<file path="config.mk">
export PLATFORM = ihp-sg13g2
export DESIGN_NAME = fib_seq_ctrl
export DESIGN_NICKNAME = d
export VERILOG_FILES = /design/src/rtl/fib_seq_ctrl.sv
export SDC_FILE = /design/constraint.sdc
export NUM_CORES = 1
export LEC_CHECK = 0
export BUFFER_PORTS_ARGS = -buffer_cell sg13g2_buf_4
export CAP_MARGIN = 0
export CORE_MARGIN = 20
export CORE_UTILIZATION = 30
export CTS_CLUSTER_DIAMETER = 100
export CTS_CLUSTER_SIZE = 8
export DETAILED_ROUTE_END_ITERATION = 10
export PLACE_DENSITY = 0.5
export SETUP_SLACK_MARGIN = 0.15
export SYNTH_ARGS = -nofsm -noshare
export SYNTH_HDL_FRONTEND = slang
export SYNTH_SLANG_ARGS = --single-unit
</file>
<file path="constraint.sdc">
create_clock -name clk -period 1.4 [get_ports clk]
set_input_delay 0.07 -clock clk [delete_from_list [all_inputs] [get_ports clk]]
set_output_delay 0.07 -clock clk [all_outputs]
set_load 0.05 [all_outputs]
</file>
<file path="src/rtl/fib_seq_ctrl.sv">
// Successor controller for the bus-based Fibonacci datapath: loads n, runs the recurrence, reports done/overflow.
// Optional single-step PAUSE state is enabled by defining FIB_SEQ_CTRL_SSTEP_EN (adds the sstep input).
//
// state     | meaning
// ----------+-----------------------------------------------------------
// IDLE      | waiting for a press, all outputs low
// LD_N      | switches -> N
// INIT_M    | N-1 -> M
// INIT_P    | 1 -> P
// INIT_PP   | 1 -> PP
// TEST      | M-1 on the ALU (no load), borrow or iteration cap ends the loop
// ADD       | P+PP -> OUT
// SHIFT     | P -> PP
// WB        | OUT -> P
// DEC       | M-1 -> M, count one finished iteration
// FIN       | P -> OUT
// DONE      | result ready, over/ovf held until the next press
// PAUSE     | single-step hold after DEC (optional build only)
module fib_seq_ctrl #(
  parameter int CNT_W    = 8,
  parameter int MAX_ITER = 255,
  parameter int F_W      = 3,
  parameter int F_PASSA  = 2,
  parameter int F_PASSB  = 3,
  parameter int F_DEC    = 4,
  parameter int F_ADD    = 5
) (
  input  logic             clk,
  input  logic             rst,
  input  logic             go,
  input  logic             bo,
`ifdef FIB_SEQ_CTRL_SSTEP_EN
  input  logic             sstep,
`endif
  output logic [F_W-1:0]   f,
  output logic             tsw,
  output logic             tn,
  output logic             tm,
  output logic             tp,
  output logic             tpp,
  output logic             tout,
  output logic             tone,
  output logic             ldn,
  output logic             ldm,
  output logic             ldp,
  output logic             ldpp,
  output logic             ldout,
  output logic             over,
  output logic             ovf,
  output logic             busy,
  output logic [CNT_W-1:0] iter
);

  localparam logic [F_W-1:0]   FC_PASSA = F_W'(F_PASSA);
  localparam logic [F_W-1:0]   FC_PASSB = F_W'(F_PASSB);
  localparam logic [F_W-1:0]   FC_DEC   = F_W'(F_DEC);
  localparam logic [F_W-1:0]   FC_ADD   = F_W'(F_ADD);
  localparam logic [CNT_W-1:0] MAX_C    = CNT_W'(MAX_ITER);
  localparam logic [CNT_W-1:0] ONE_C    = CNT_W'(1);

  typedef enum logic [3:0] {
    S_IDLE,
    S_LD_N,
    S_INIT_M,
    S_INIT_P,
    S_INIT_PP,
    S_TEST,
    S_ADD,
    S_SHIFT,
    S_WB,
    S_DEC,
    S_FIN,
    S_DONE
`ifdef FIB_SEQ_CTRL_SSTEP_EN
    , S_PAUSE
`endif
  } state_t;

  state_t state, state_nxt;

  logic             go_s1, go_s2, go_s3;
  logic             press;
  logic             abortable;
  logic [CNT_W-1:0] iter_nxt;
  logic             ovf_hit, ovf_hit_nxt;

  logic [F_W-1:0]   f_d;
  logic             tsw_d, tn_d, tm_d, tp_d, tpp_d, tout_d, tone_d;
  logic             ldn_d, ldm_d, ldp_d, ldpp_d, ldout_d;
  logic             over_d, ovf_d, busy_d;

  // go_s3 only serves the edge detector, so a level held high yields one press
  always_ff @(posedge clk or posedge rst) begin
    if (rst) begin
      go_s1 <= 1'b0;
      go_s2 <= 1'b0;
      go_s3 <= 1'b0;
    end else begin
      go_s1 <= go;
      go_s2 <= go_s1;
      go_s3 <= go_s2;
    end
  end

  assign press = go_s2 & ~go_s3;

  always_ff @(posedge clk or posedge rst) begin
    if (rst) begin
      state   <= S_IDLE;
      iter    <= '0;
      ovf_hit <= 1'b0;
    end else begin
      state   <= state_nxt;
      iter    <= iter_nxt;
      ovf_hit <= ovf_hit_nxt;
    end
  end

  always_comb begin
    state_nxt   = state;
    iter_nxt    = iter;
    ovf_hit_nxt = ovf_hit;
    abortable   = 1'b1;
    case (state)
      S_IDLE: begin
        abortable = 1'b0;
        if (press) state_nxt = S_LD_N;
      end
      S_LD_N:    state_nxt = S_INIT_M;
      S_INIT_M:  state_nxt = S_INIT_P;
      S_INIT_P:  state_nxt = S_INIT_PP;
      S_INIT_PP: state_nxt = S_TEST;
      S_TEST: begin
        if (bo) begin
          state_nxt   = S_FIN;
          ovf_hit_nxt = 1'b0;
        end else if (iter == MAX_C) begin
          state_nxt   = S_FIN;
          ovf_hit_nxt = 1'b1;
        end else begin
          state_nxt = S_ADD;
        end
      end
      S_ADD:   state_nxt = S_SHIFT;
      S_SHIFT: state_nxt = S_WB;
      S_WB:    state_nxt = S_DEC;
      S_DEC: begin
        iter_nxt  = iter + ONE_C;
`ifdef FIB_SEQ_CTRL_SSTEP_EN
        state_nxt = sstep ? S_PAUSE : S_TEST;
`else
        state_nxt = S_TEST;
`endif
      end
      S_FIN: state_nxt = S_DONE;
      S_DONE: begin
        abortable = 1'b0;
        if (press) state_nxt = S_IDLE;
      end
`ifdef FIB_SEQ_CTRL_SSTEP_EN
      S_PAUSE: begin
        abortable = 1'b0;
        if (press) state_nxt = S_TEST;
      end
`endif
      default: begin
        abortable = 1'b0;
        state_nxt = S_IDLE;
      end
    endcase

    // abort wins over everything decided above, including the borrow exit from TEST
    if (press && abortable) state_nxt = S_IDLE;

    if (state_nxt == S_IDLE || state_nxt == S_LD_N) begin
      iter_nxt    = '0;
      ovf_hit_nxt = 1'b0;
    end
  end

  // Moore outputs decoded from the state being entered, then registered
  always_comb begin
    f_d     = '0;
    tsw_d   = 1'b0;
    tn_d    = 1'b0;
    tm_d    = 1'b0;
    tp_d    = 1'b0;
    tpp_d   = 1'b0;
    tout_d  = 1'b0;
    tone_d  = 1'b0;
    ldn_d   = 1'b0;
    ldm_d   = 1'b0;
    ldp_d   = 1'b0;
    ldpp_d  = 1'b0;
    ldout_d = 1'b0;
    over_d  = 1'b0;
    ovf_d   = 1'b0;
    busy_d  = 1'b1;
    case (state_nxt)
      S_IDLE: busy_d = 1'b0;
      S_LD_N: begin
        tsw_d = 1'b1;
        ldn_d = 1'b1;
        f_d   = FC_PASSA;
      end
      S_INIT_M: begin
        tn_d   = 1'b1;
        tone_d = 1'b1;
        ldm_d  = 1'b1;
        f_d    = FC_DEC;
      end
      S_INIT_P: begin
        tone_d = 1'b1;
        ldp_d  = 1'b1;
        f_d    = FC_PASSB;
      end
      S_INIT_PP: begin
        tone_d = 1'b1;
        ldpp_d = 1'b1;
        f_d    = FC_PASSB;
      end
      S_TEST: begin
        tm_d   = 1'b1;
        tone_d = 1'b1;
        f_d    = FC_DEC;
      end
      S_ADD: begin
        tp_d    = 1'b1;
        tpp_d   = 1'b1;
        ldout_d = 1'b1;
        f_d     = FC_ADD;
      end
      S_SHIFT: begin
        tp_d   = 1'b1;
        ldpp_d = 1'b1;
        f_d    = FC_PASSA;
      end
      S_WB: begin
        tout_d = 1'b1;
        ldp_d  = 1'b1;
        f_d    = FC_PASSB;
      end
      S_DEC: begin
        tm_d   = 1'b1;
        tone_d = 1'b1;
        ldm_d  = 1'b1;
        f_d    = FC_DEC;
      end
      // P is copied out here so a run with zero iterations still reports the seed
      S_FIN: begin
        tp_d    = 1'b1;
        ldout_d = 1'b1;
        f_d     = FC_PASSA;
      end
      S_DONE: begin
        busy_d = 1'b0;
        over_d = 1'b1;
        ovf_d  = ovf_hit_nxt;
      end
`ifdef FIB_SEQ_CTRL_SSTEP_EN
      S_PAUSE: busy_d = 1'b1;
`endif
      default: busy_d = 1'b0;
    endcase
  end

  always_ff @(posedge clk or posedge rst) begin
    if (rst) begin
      f     <= '0;
      tsw   <= 1'b0;
      tn    <= 1'b0;
      tm    <= 1'b0;
      tp    <= 1'b0;
      tpp   <= 1'b0;
      tout  <= 1'b0;
      tone  <= 1'b0;
      ldn   <= 1'b0;
      ldm   <= 1'b0;
      ldp   <= 1'b0;
      ldpp  <= 1'b0;
      ldout <= 1'b0;
      over  <= 1'b0;
      ovf   <= 1'b0;
      busy  <= 1'b0;
    end else begin
      f     <= f_d;
      tsw   <= tsw_d;
      tn    <= tn_d;
      tm    <= tm_d;
      tp    <= tp_d;
      tpp   <= tpp_d;
      tout  <= tout_d;
      tone  <= tone_d;
      ldn   <= ldn_d;
      ldm   <= ldm_d;
      ldp   <= ldp_d;
      ldpp  <= ldpp_d;
      ldout <= ldout_d;
      over  <= over_d;
      ovf   <= ovf_d;
      busy  <= busy_d;
    end
  end

endmodule

</file>
-- After elaboration in Yosys (flattened, before gate mapping)
Index checks and enable logic that the tools add are counted.
- bits in registers: 33
- bits in latches: 0
- bits in writable memories: 0
- ROM bits: 0
- output and inout bits: 26
- logic and storage cells: 93
- memories: 0
- add/sub/neg operators: 1
- multipliers: 0
- divide/modulo/power cells: 0
- $lt $le $gt $ge: 0
- equal/unequal tests: 23
- shift-type cells: 0
- muxes and demuxes: 28
- bitwise operators: 2
- reduce and logical (&&, ||, !) cells: 18
- operators by type and width (cell ; count):
    case mux 4 bit (11 select lines) ; 1
    == test 4 x 3 -> 1 bit, second input constant ; 8
    == test 4 bit, second input constant ; 8
    two-way mux 4 bit ; 5
    OR reduction 10 bit ; 2
    two-way mux 1 bit ; 19
    == test 4 x 2 -> 1 bit, second input constant ; 4
    two-way mux 8 bit ; 2
    case mux 3 bit (4 select lines) ; 1
    OR reduction 2 bit ; 6
    OR reduction 3 bit ; 4
    adder 8 x 1 -> 8 bit, second input constant ; 1
    == test 4 x 1 -> 1 bit, second input constant ; 2
    == test 8 bit, second input constant ; 1
    logical NOT 4 bit ; 2
    OR reduction 5 bit ; 1
    nonzero test 2 bit ; 1
    AND 1 bit ; 1
    logical AND 1 bit ; 1
    logical OR 1 bit ; 1
    NOT 1 bit ; 1

-- Depth between registers and ports, before layout
Gate-level depths: netlist of the first run.
- depth in word-level cells: 9
- mapped depth: 9
- mapped depth without buffers: 6

-- Worst setup path before layout of the first run
No wires, ideal clock.
- path type: reg-to-reg
- start point: reg iter[0]
- end point: reg ovf_hit
- arrival time: 1.292 ns
- slack: -0.013 ns
- stages on the path, launching flop included: 9
- period minus slack after synthesis: 1.413 ns
- cell sequence: dfrbpq_1 > nand4_1 > or2_1 > a221oi_1 > buf_2 > nand2_2 > o21ai_1 > buf_4 > nor2_1
- cells in the longest elaborated chain, start to end: 8
- elaborated cells between the ends (all ways): 12
- those cells by class: eq/ne (2); mux (8); reduce/logical (2)
- RTL lines (element ; RTL line ; text):
    start, declared ; 51 ; output logic [CNT_W-1:0] iter
    start signal, assigned ; 114 ; iter <= iter_nxt;
    == test 8 bit (*) ; 137 ; end else if (iter == MAX_C) begin
    two-way mux 4 bit ; 137 ;
    two-way mux 4 bit ; 134 ; if (bo) begin
    case mux 4 bit (11 select lines) ; 124 ; case (state)
    two-way mux 4 bit ; 173 ; if (press && abortable) state_nxt = S_IDLE;
    == test 4 x 1 -> 1 bit / logical NOT 4 bit (equally long branches) ; 175 ; if (state_nxt == S_IDLE || state_nxt == S_LD_N) begin
    logical OR 1 bit ; 175 ;
    two-way mux 1 bit (*) ; 175 ;
    via ovf_hit_nxt ; 85 ; logic ovf_hit, ovf_hit_nxt;
    end signal, assigned ; 115 ; ovf_hit <= ovf_hit_nxt;
    end, declared ; 85 ;
The timed path passes the listed nets; every way through them passes the cells marked *.
A chain may end at the register's enable or synchronous reset.

-- Worst setup path in the final report of the first run
- start point: reg iter[2]
- end point: reg iter[7]
- cells in the longest elaborated chain, start to end: 8
- elaborated cells between the ends (all ways): 12
- those cells by class: add/sub (1); eq/ne (2); mux (6); reduce/logical (3)
- RTL lines (element ; RTL line):
    == test 8 bit ; 137
    two-way mux 4 bit ; 137
    two-way mux 4 bit ; 134
    case mux 4 bit (11 select lines) ; 124
    two-way mux 4 bit ; 173
    == test 4 x 1 -> 1 bit / logical NOT 4 bit (equally long branches) ; 175
    logical OR 1 bit ; 175
    two-way mux 8 bit / nonzero test 2 bit (equally long branches) ; -
Parallel ways exist; a longest one is shown, timed or not. The select of a mux whose other input is x is not followed.

==> flow_summary.yaml, run 1 <==
synthesis:
  yosysTopAreaCellShare: 0.566
  synth_seq_area_share: 0.566
  ys_types: 31
  synth_seq_cells: 33
  synth_nets: 166
  syn_area_mm2: 0.00286
  synth_cells: 162
  synth.area.top_cells: "dfrbpq_1, nor2_1, o21ai_1, xor2_1, and2_1"
  yosysWarnings: 1
  yosys.area.top_type: "dfrbpq_1"
  syn_avg_cell_area_um2: 17.6
worst_setup_path:
  cp_max_fo: 4
  cp.required_ns: 1.50
  critPathLaunchType: "flip-flop"
  worstPathArrival_ns: 1.39
  r2r_start: "iter[2]"
  critPathTopFamily: "simple AND/OR/NAND/NOR gates"
  cp.buffers_inverters: 5
  cp_slowest_cell: "dfrbpq_2"
  crit_chain: "nand4_1 -> buf_1 -> buf_1 -> buf_1 -> buf_1 -> buf_1 -> nor2b_2 -> nand4_1 -> xor2_1 -> nor2_1"
  reg2reg_depth: 10
  cp_slowest_stage_delay_ns: 0.19
  reg2reg_to: "iter[7]"
  critical_path_class: "reg -> reg"
  crit_path_frequent_cell: "buf_1"
  rrSetupSlack_ns: 0.11
  endpoint_kind: "flip-flop"
power_and_ir_drop:
  power.total_uw: 3490
  p_sw_frac: 0.322
  seqPwrFrac: 0.471
  vdd_drop_max_v: 0.00626
  internal-power_uw: 2360
  p_clk_frac: 0.139
  power_density_mw_per_mm2: 911
  p_switching_uw: 1120
  power_leakage_uw: 0.354
  p_comb_frac: 0.390
sta:
  setup_viol: 0
  finalWorstSetupSlack_ns: 0.111
  drv_fanout: 0
  drv_slew: 0
  worstMarginPinSlew_ns: 0.229
  period_minus_slack_ns: 1.29
  finClkSkew_ns: 0.00446
  rsz0062_at_grt: "yes"
  max_slew_margin: 0.909
  fin_hold_ws_ns: 0.105
  max_freq_mhz: 776
  finalCritPeriodShare: 0.920
  fin_setup_tns_ns: 0
  hold_violations: 0
final_layout:
  drive_above_1_share: 0.304
  layout_common_cells: "buf_4, buf_1, dfrbpq_1, nor2_1, inv_1"
  regMostFlops: "iter"
  nNetsFinal: 249
  mostFrequentLayoutCell: "buf_4"
  largest_reg_flops: 8
  largestRegisters: "iter (8), state (4), f (3)"
  finish.utilization: 0.416
  n_antenna_cell: 0
  area_growth_pct: 34.0
cts:
  cts-root-buf: "buf_4"
  insertion_delay_ns: 0.22
  cts_made_buffers: 9
  cts_sinks: 33
  h-tree-depth: 3
  clk_path_buf_depth: 2
  clk_pin_slew_ns: 0.04
  cts_tree: "done"
drt:
  vias: 1380
  wl_per_cell_um: 22.6
  finalWirelength_mm: 5.66
  drt_pass1_iterations: 4
  ant_nets: 0
  drt_iter0_drc: 74
  vias_per_cell: 5.52
  drc: 0
worst_hold_path:
  hold_end: "ovf_hit"
  min_from: "bo"
  hold_class: "in -> reg"
  whs_path_depth: 4
floorplanning:
  ios: 30
  initial_core_util: 0.310
  die_area_mm2: 0.0189
  core_mm2: 0.00921
  die_y_um: 138
  die_x_um: 138
  tap_cells: 0
  num_rows: 25
place:
  io_buffers: 29
  place.gp.congestion: 0.536
  dp_slack_ns: 0.0663
  dp_hpwl_mm: 4.24
global_route:
  grt_overflow: 0
  grt_usage: 0.0433
  grt_pass1_vias: 1439
  grt_max_degree: 9
  antenna_found_initial: 0
  grt_pass1_wl_mm: 9.03
run:
  maxCapViolCount: 0
outcome:
  run_status: "completed"
[per-stage QoR]
stage	cells	instance area [um^2]
2_1_floorplan	162	2870
3_3_place_gp	204	3370
3_5_place_dp	204	3370
4_1_cts	243	3750
5_1_grt	250	3830
6_report	250	3830
[power by group through the flow]
stage	logic (uW)	registers, uW	clock network [uW]
2_1_floorplan	665	1850	0
3_3_place_gp	1230	1650	0
3_5_place_dp	1240	1650	0
4_1_cts	1320	1640	501
5_1_grt	1480	1660	547
6_report	1360	1640	484
[cell families after synthesis]
group           synth area share
compound gates            0.0939
xor+xnor                  0.0457
buf+inv                   0.0432
flops                      0.566
mux                      0.00635
simple gates               0.245
[synth_stat cells, drive strengths merged]
cell    instances
and2            8
and3            1
nand2           7
mux2            1
nand2b          6
nor3            8
buf             7
a21oi           6
or2             3
a22oi           3
nand3b          2
or3             2
nand3           4
inv            10
nor2b           5
a21o            3
xor2            6
nor2           24
dfrbpq         33
nand4           5
xnor2           3
o21ai          12
a221oi          2
nor4            1
[worst min-delay path: cells and delay by family]
kind	cells	cell delay, ns
AO/OA/AOI/OAI	1	0.06
AND/OR/NAND/NOR	2	0.09
buffers and inverters	1	0.08
[layout make-up]
type	instances	area, um^2
Fill cell	593	5380
Sequential cell	33	1640
Multi-Input combinational cell	112	1150
Timing Repair Buffer	79	818
Clock buffer	9	131
Inverter	10	54.4
Clock inverter	7	38.1
[per-layer routing]
layer | GRT usage | vias up | wire length, um
Metal5 | 0 | - | 0
Metal4 | 0 | 0 | 134
Metal3 | 0.0651 | 36 | 2420
Metal2 | 0.114 | 606 | 3110
Metal1 | - | 738 | -
[how the worst max path moves through the flow]
stage                     startpoint  endpoint  slack (ns)  cells after the start
after floorplan              iter[2]   ovf_hit        0.11                      8
after global routing         iter[2]      busy        0.03                      8
final                        iter[2]   iter[7]        0.11                     10
after global placement       iter[2]   iter[6]        0.06                      7
after detailed placement     iter[0]      busy        0.07                      7
after CTS                    iter[7]      busy        0.15                      8
[timing repair]
item	CTS	global route
hold buffers	1	0
endpoints found under the setup margin	14	19
endpoints found under the hold margin	1	0
setup buffers	22	7
gates resized for setup	10	9
pin swaps	9	15
Note: power is estimated with default switching activity, not from simulation.
==> run 2, diff against run 1 <==
--- a/config.mk
+++ b/config.mk
@@ -13,6 +13,7 @@
 export CTS_CLUSTER_SIZE = 8
 export DETAILED_ROUTE_END_ITERATION = 10
 export PLACE_DENSITY = 0.5
+export RECOVER_POWER = 100
 export SETUP_SLACK_MARGIN = 0.15
 export SYNTH_ARGS = -nofsm -noshare
 export SYNTH_HDL_FRONTEND = slang
==> flow_summary.yaml, run 2 (synthesized netlist as in run 1, its figures left out) <==
outcome:
  run_status: "completed"
final_layout:
  nNetsFinal: 249
  fin_area_mm2: 0.00361
  largestRegisters: "iter (8), state (4), f (3)"
  largest_reg_flops: 8
  regMostFlops: "iter"
  n_antenna_cell: 0
  layout_common_cells: "buf_1, dfrbpq_1, nor2_1, inv_1, o21ai_1"
  area_growth_pct: 26.3
  mostFrequentLayoutCell: "buf_1"
  drive_above_1_share: 0.144
worst_setup_path:
  cp_max_fo: 4
  crit_start: "iter[2]"
  reg2reg_to: "iter[7]"
  reg2reg_depth: 10
  cp.buffers_inverters: 5
  critical_path_class: "reg -> reg"
  crit_chain: "nand4_1 -> buf_1 -> buf_1 -> buf_1 -> buf_1 -> buf_1 -> nor2b_2 -> nand4_1 -> xor2_1 -> nor2_1"
  critPathCapture: "iter[7]"
  cp_num_cells: 10
  endpoint_kind: "flip-flop"
  rrSetupSlack_ns: 0.11
  crit_path_frequent_cell: "buf_1"
  r2r_start: "iter[2]"
  cp.required_ns: 1.50
  cp_slowest_cell: "dfrbpq_2"
  cp_slowest_stage_delay_ns: 0.19
  worstPathArrival_ns: 1.39
  critPathTopFamily: "simple AND/OR/NAND/NOR gates"
  critPathLaunchType: "flip-flop"
global_route:
  grt_usage: 0.0433
  grt_pass1_wl_mm: 9.03
  grt_max_degree: 9
  grt_overflow: 0
  grt_pass1_vias: 1439
  antenna_found_initial: 0
floorplanning:
  initial_core_util: 0.310
  ios: 30
  tap_cells: 0
  die_y_um: 138
  core_mm2: 0.00921
  die_area_mm2: 0.0189
  num_rows: 25
  die_x_um: 138
power_and_ir_drop:
  power_density_mw_per_mm2: 927
  power.total_uw: 3350
  power_leakage_uw: 0.358
  vdd_drop_max_v: 0.00567
sta:
  drv_fanout: 0
  rsz0062_at_grt: "yes"
  fin_setup_tns_ns: 0
  setup_viol: 0
  worstMarginPinSlew_ns: 0.234
  max_freq_mhz: 774
  max_slew_margin: 0.907
  hold_violations: 0
  fin_hold_ws_ns: 0.107
  finalCritPeriodShare: 0.923
  drv_slew: 0
  period_minus_slack_ns: 1.29
  finClkSkew_ns: 0.00469
cts:
  clk_path_buf_depth: 2
  insertion_delay_ns: 0.22
  h-tree-depth: 3
  cts_made_buffers: 9
  cts_tree: "done"
  clk_pin_slew_ns: 0.04
  cts-root-buf: "buf_4"
  cts_sinks: 33
drt:
  detailroute.wirelength.metal3_mm: 2.42
  drt_iter0_drc: 75
  wl_metal2_mm: 3.09
  finalWirelength_mm: 5.66
  ant_nets: 0
  drt_pass1_iterations: 4
  wl_metal4_um: 149
  drc: 0
  vias: 1369
  vias_per_cell: 5.48
  wl_per_cell_um: 22.6
place:
  io_buffers: 29
  place.gp.congestion: 0.536
  dp_hpwl_mm: 4.24
  place_area_mm2: 0.00337
worst_hold_path:
  hold_class: "in -> reg"
run:
  maxCapViolCount: 0
==> run 2: cell count changes in the layout (fill, tap and decap cells not counted), sizes merged <==
cell         previous run  this run
buf                    87        85
dlygate4sd2             0         2
==> run 2: power by group <==
part	internal, uW	switching (uW)
logic	433	801
clock network	250	233
registers	1570	63.5
==> run 2: layer usage <==
metal	vias to the layer above	track usage	share of wire
Metal1	739	-	-
Metal5	-	0	0
Metal4	0	0	0.026
Metal2	600	0.114	0.55
Metal3	30	0.0651	0.43
==> run 2: final cells by class <==
cell class | count | area, um^2
Timing Repair Buffer | 79 | 619
Multi-Input combinational cell | 112 | 1140
Clock buffer | 9 | 131
Clock inverter | 7 | 38.1
Fill cell | 618 | 5600
Sequential cell | 33 | 1630
Inverter | 10 | 54.4
==> run 2: worst min path at each step <==
stage               startpoint      end  slack [ns]  cells after the start
floorplan                   go    go_s1        0.10                      0
global placement            go    go_s1        0.16                      1
detailed placement          go    go_s1        0.16                      1
CTS                         bo  ovf_hit        0.10                      4
global route                bo  ovf_hit        0.10                      4
finish                      bo  ovf_hit        0.11                      4
==> run 2: metrics by stage <==
stage | utilization | cells | setup WS, ns
finish | 0.392 | 250 | 0.108
global route | 0.392 | 250 | 0.0266
CTS | 0.407 | 243 | 0.148
detailed placement | 0.367 | 204 | 0.0663
global placement | 0.367 | 204 | 0.0578
floorplan | - | 162 | 0.111
==> run 2: worst reg2reg max path: stages, from the launching register on <==
cell      delay (ns)
dfrbpq_2        0.19
nand4_1         0.17
buf_1           0.11
buf_1           0.07
buf_1           0.07
buf_1           0.06
buf_1           0.07
nor2b_2         0.10
nand4_1         0.15
xor2_1          0.13
nor2_1          0.06
==> run 2: repair_timing <==
item / in CTS / in global routing
setup buffers: 22 / 7
setup endpoints to repair: 14 / 19
gates resized for setup: 10 / 9
pin swaps: 9 / 15
hold buffers: 1 / 0
hold endpoints to repair: 1 / 0
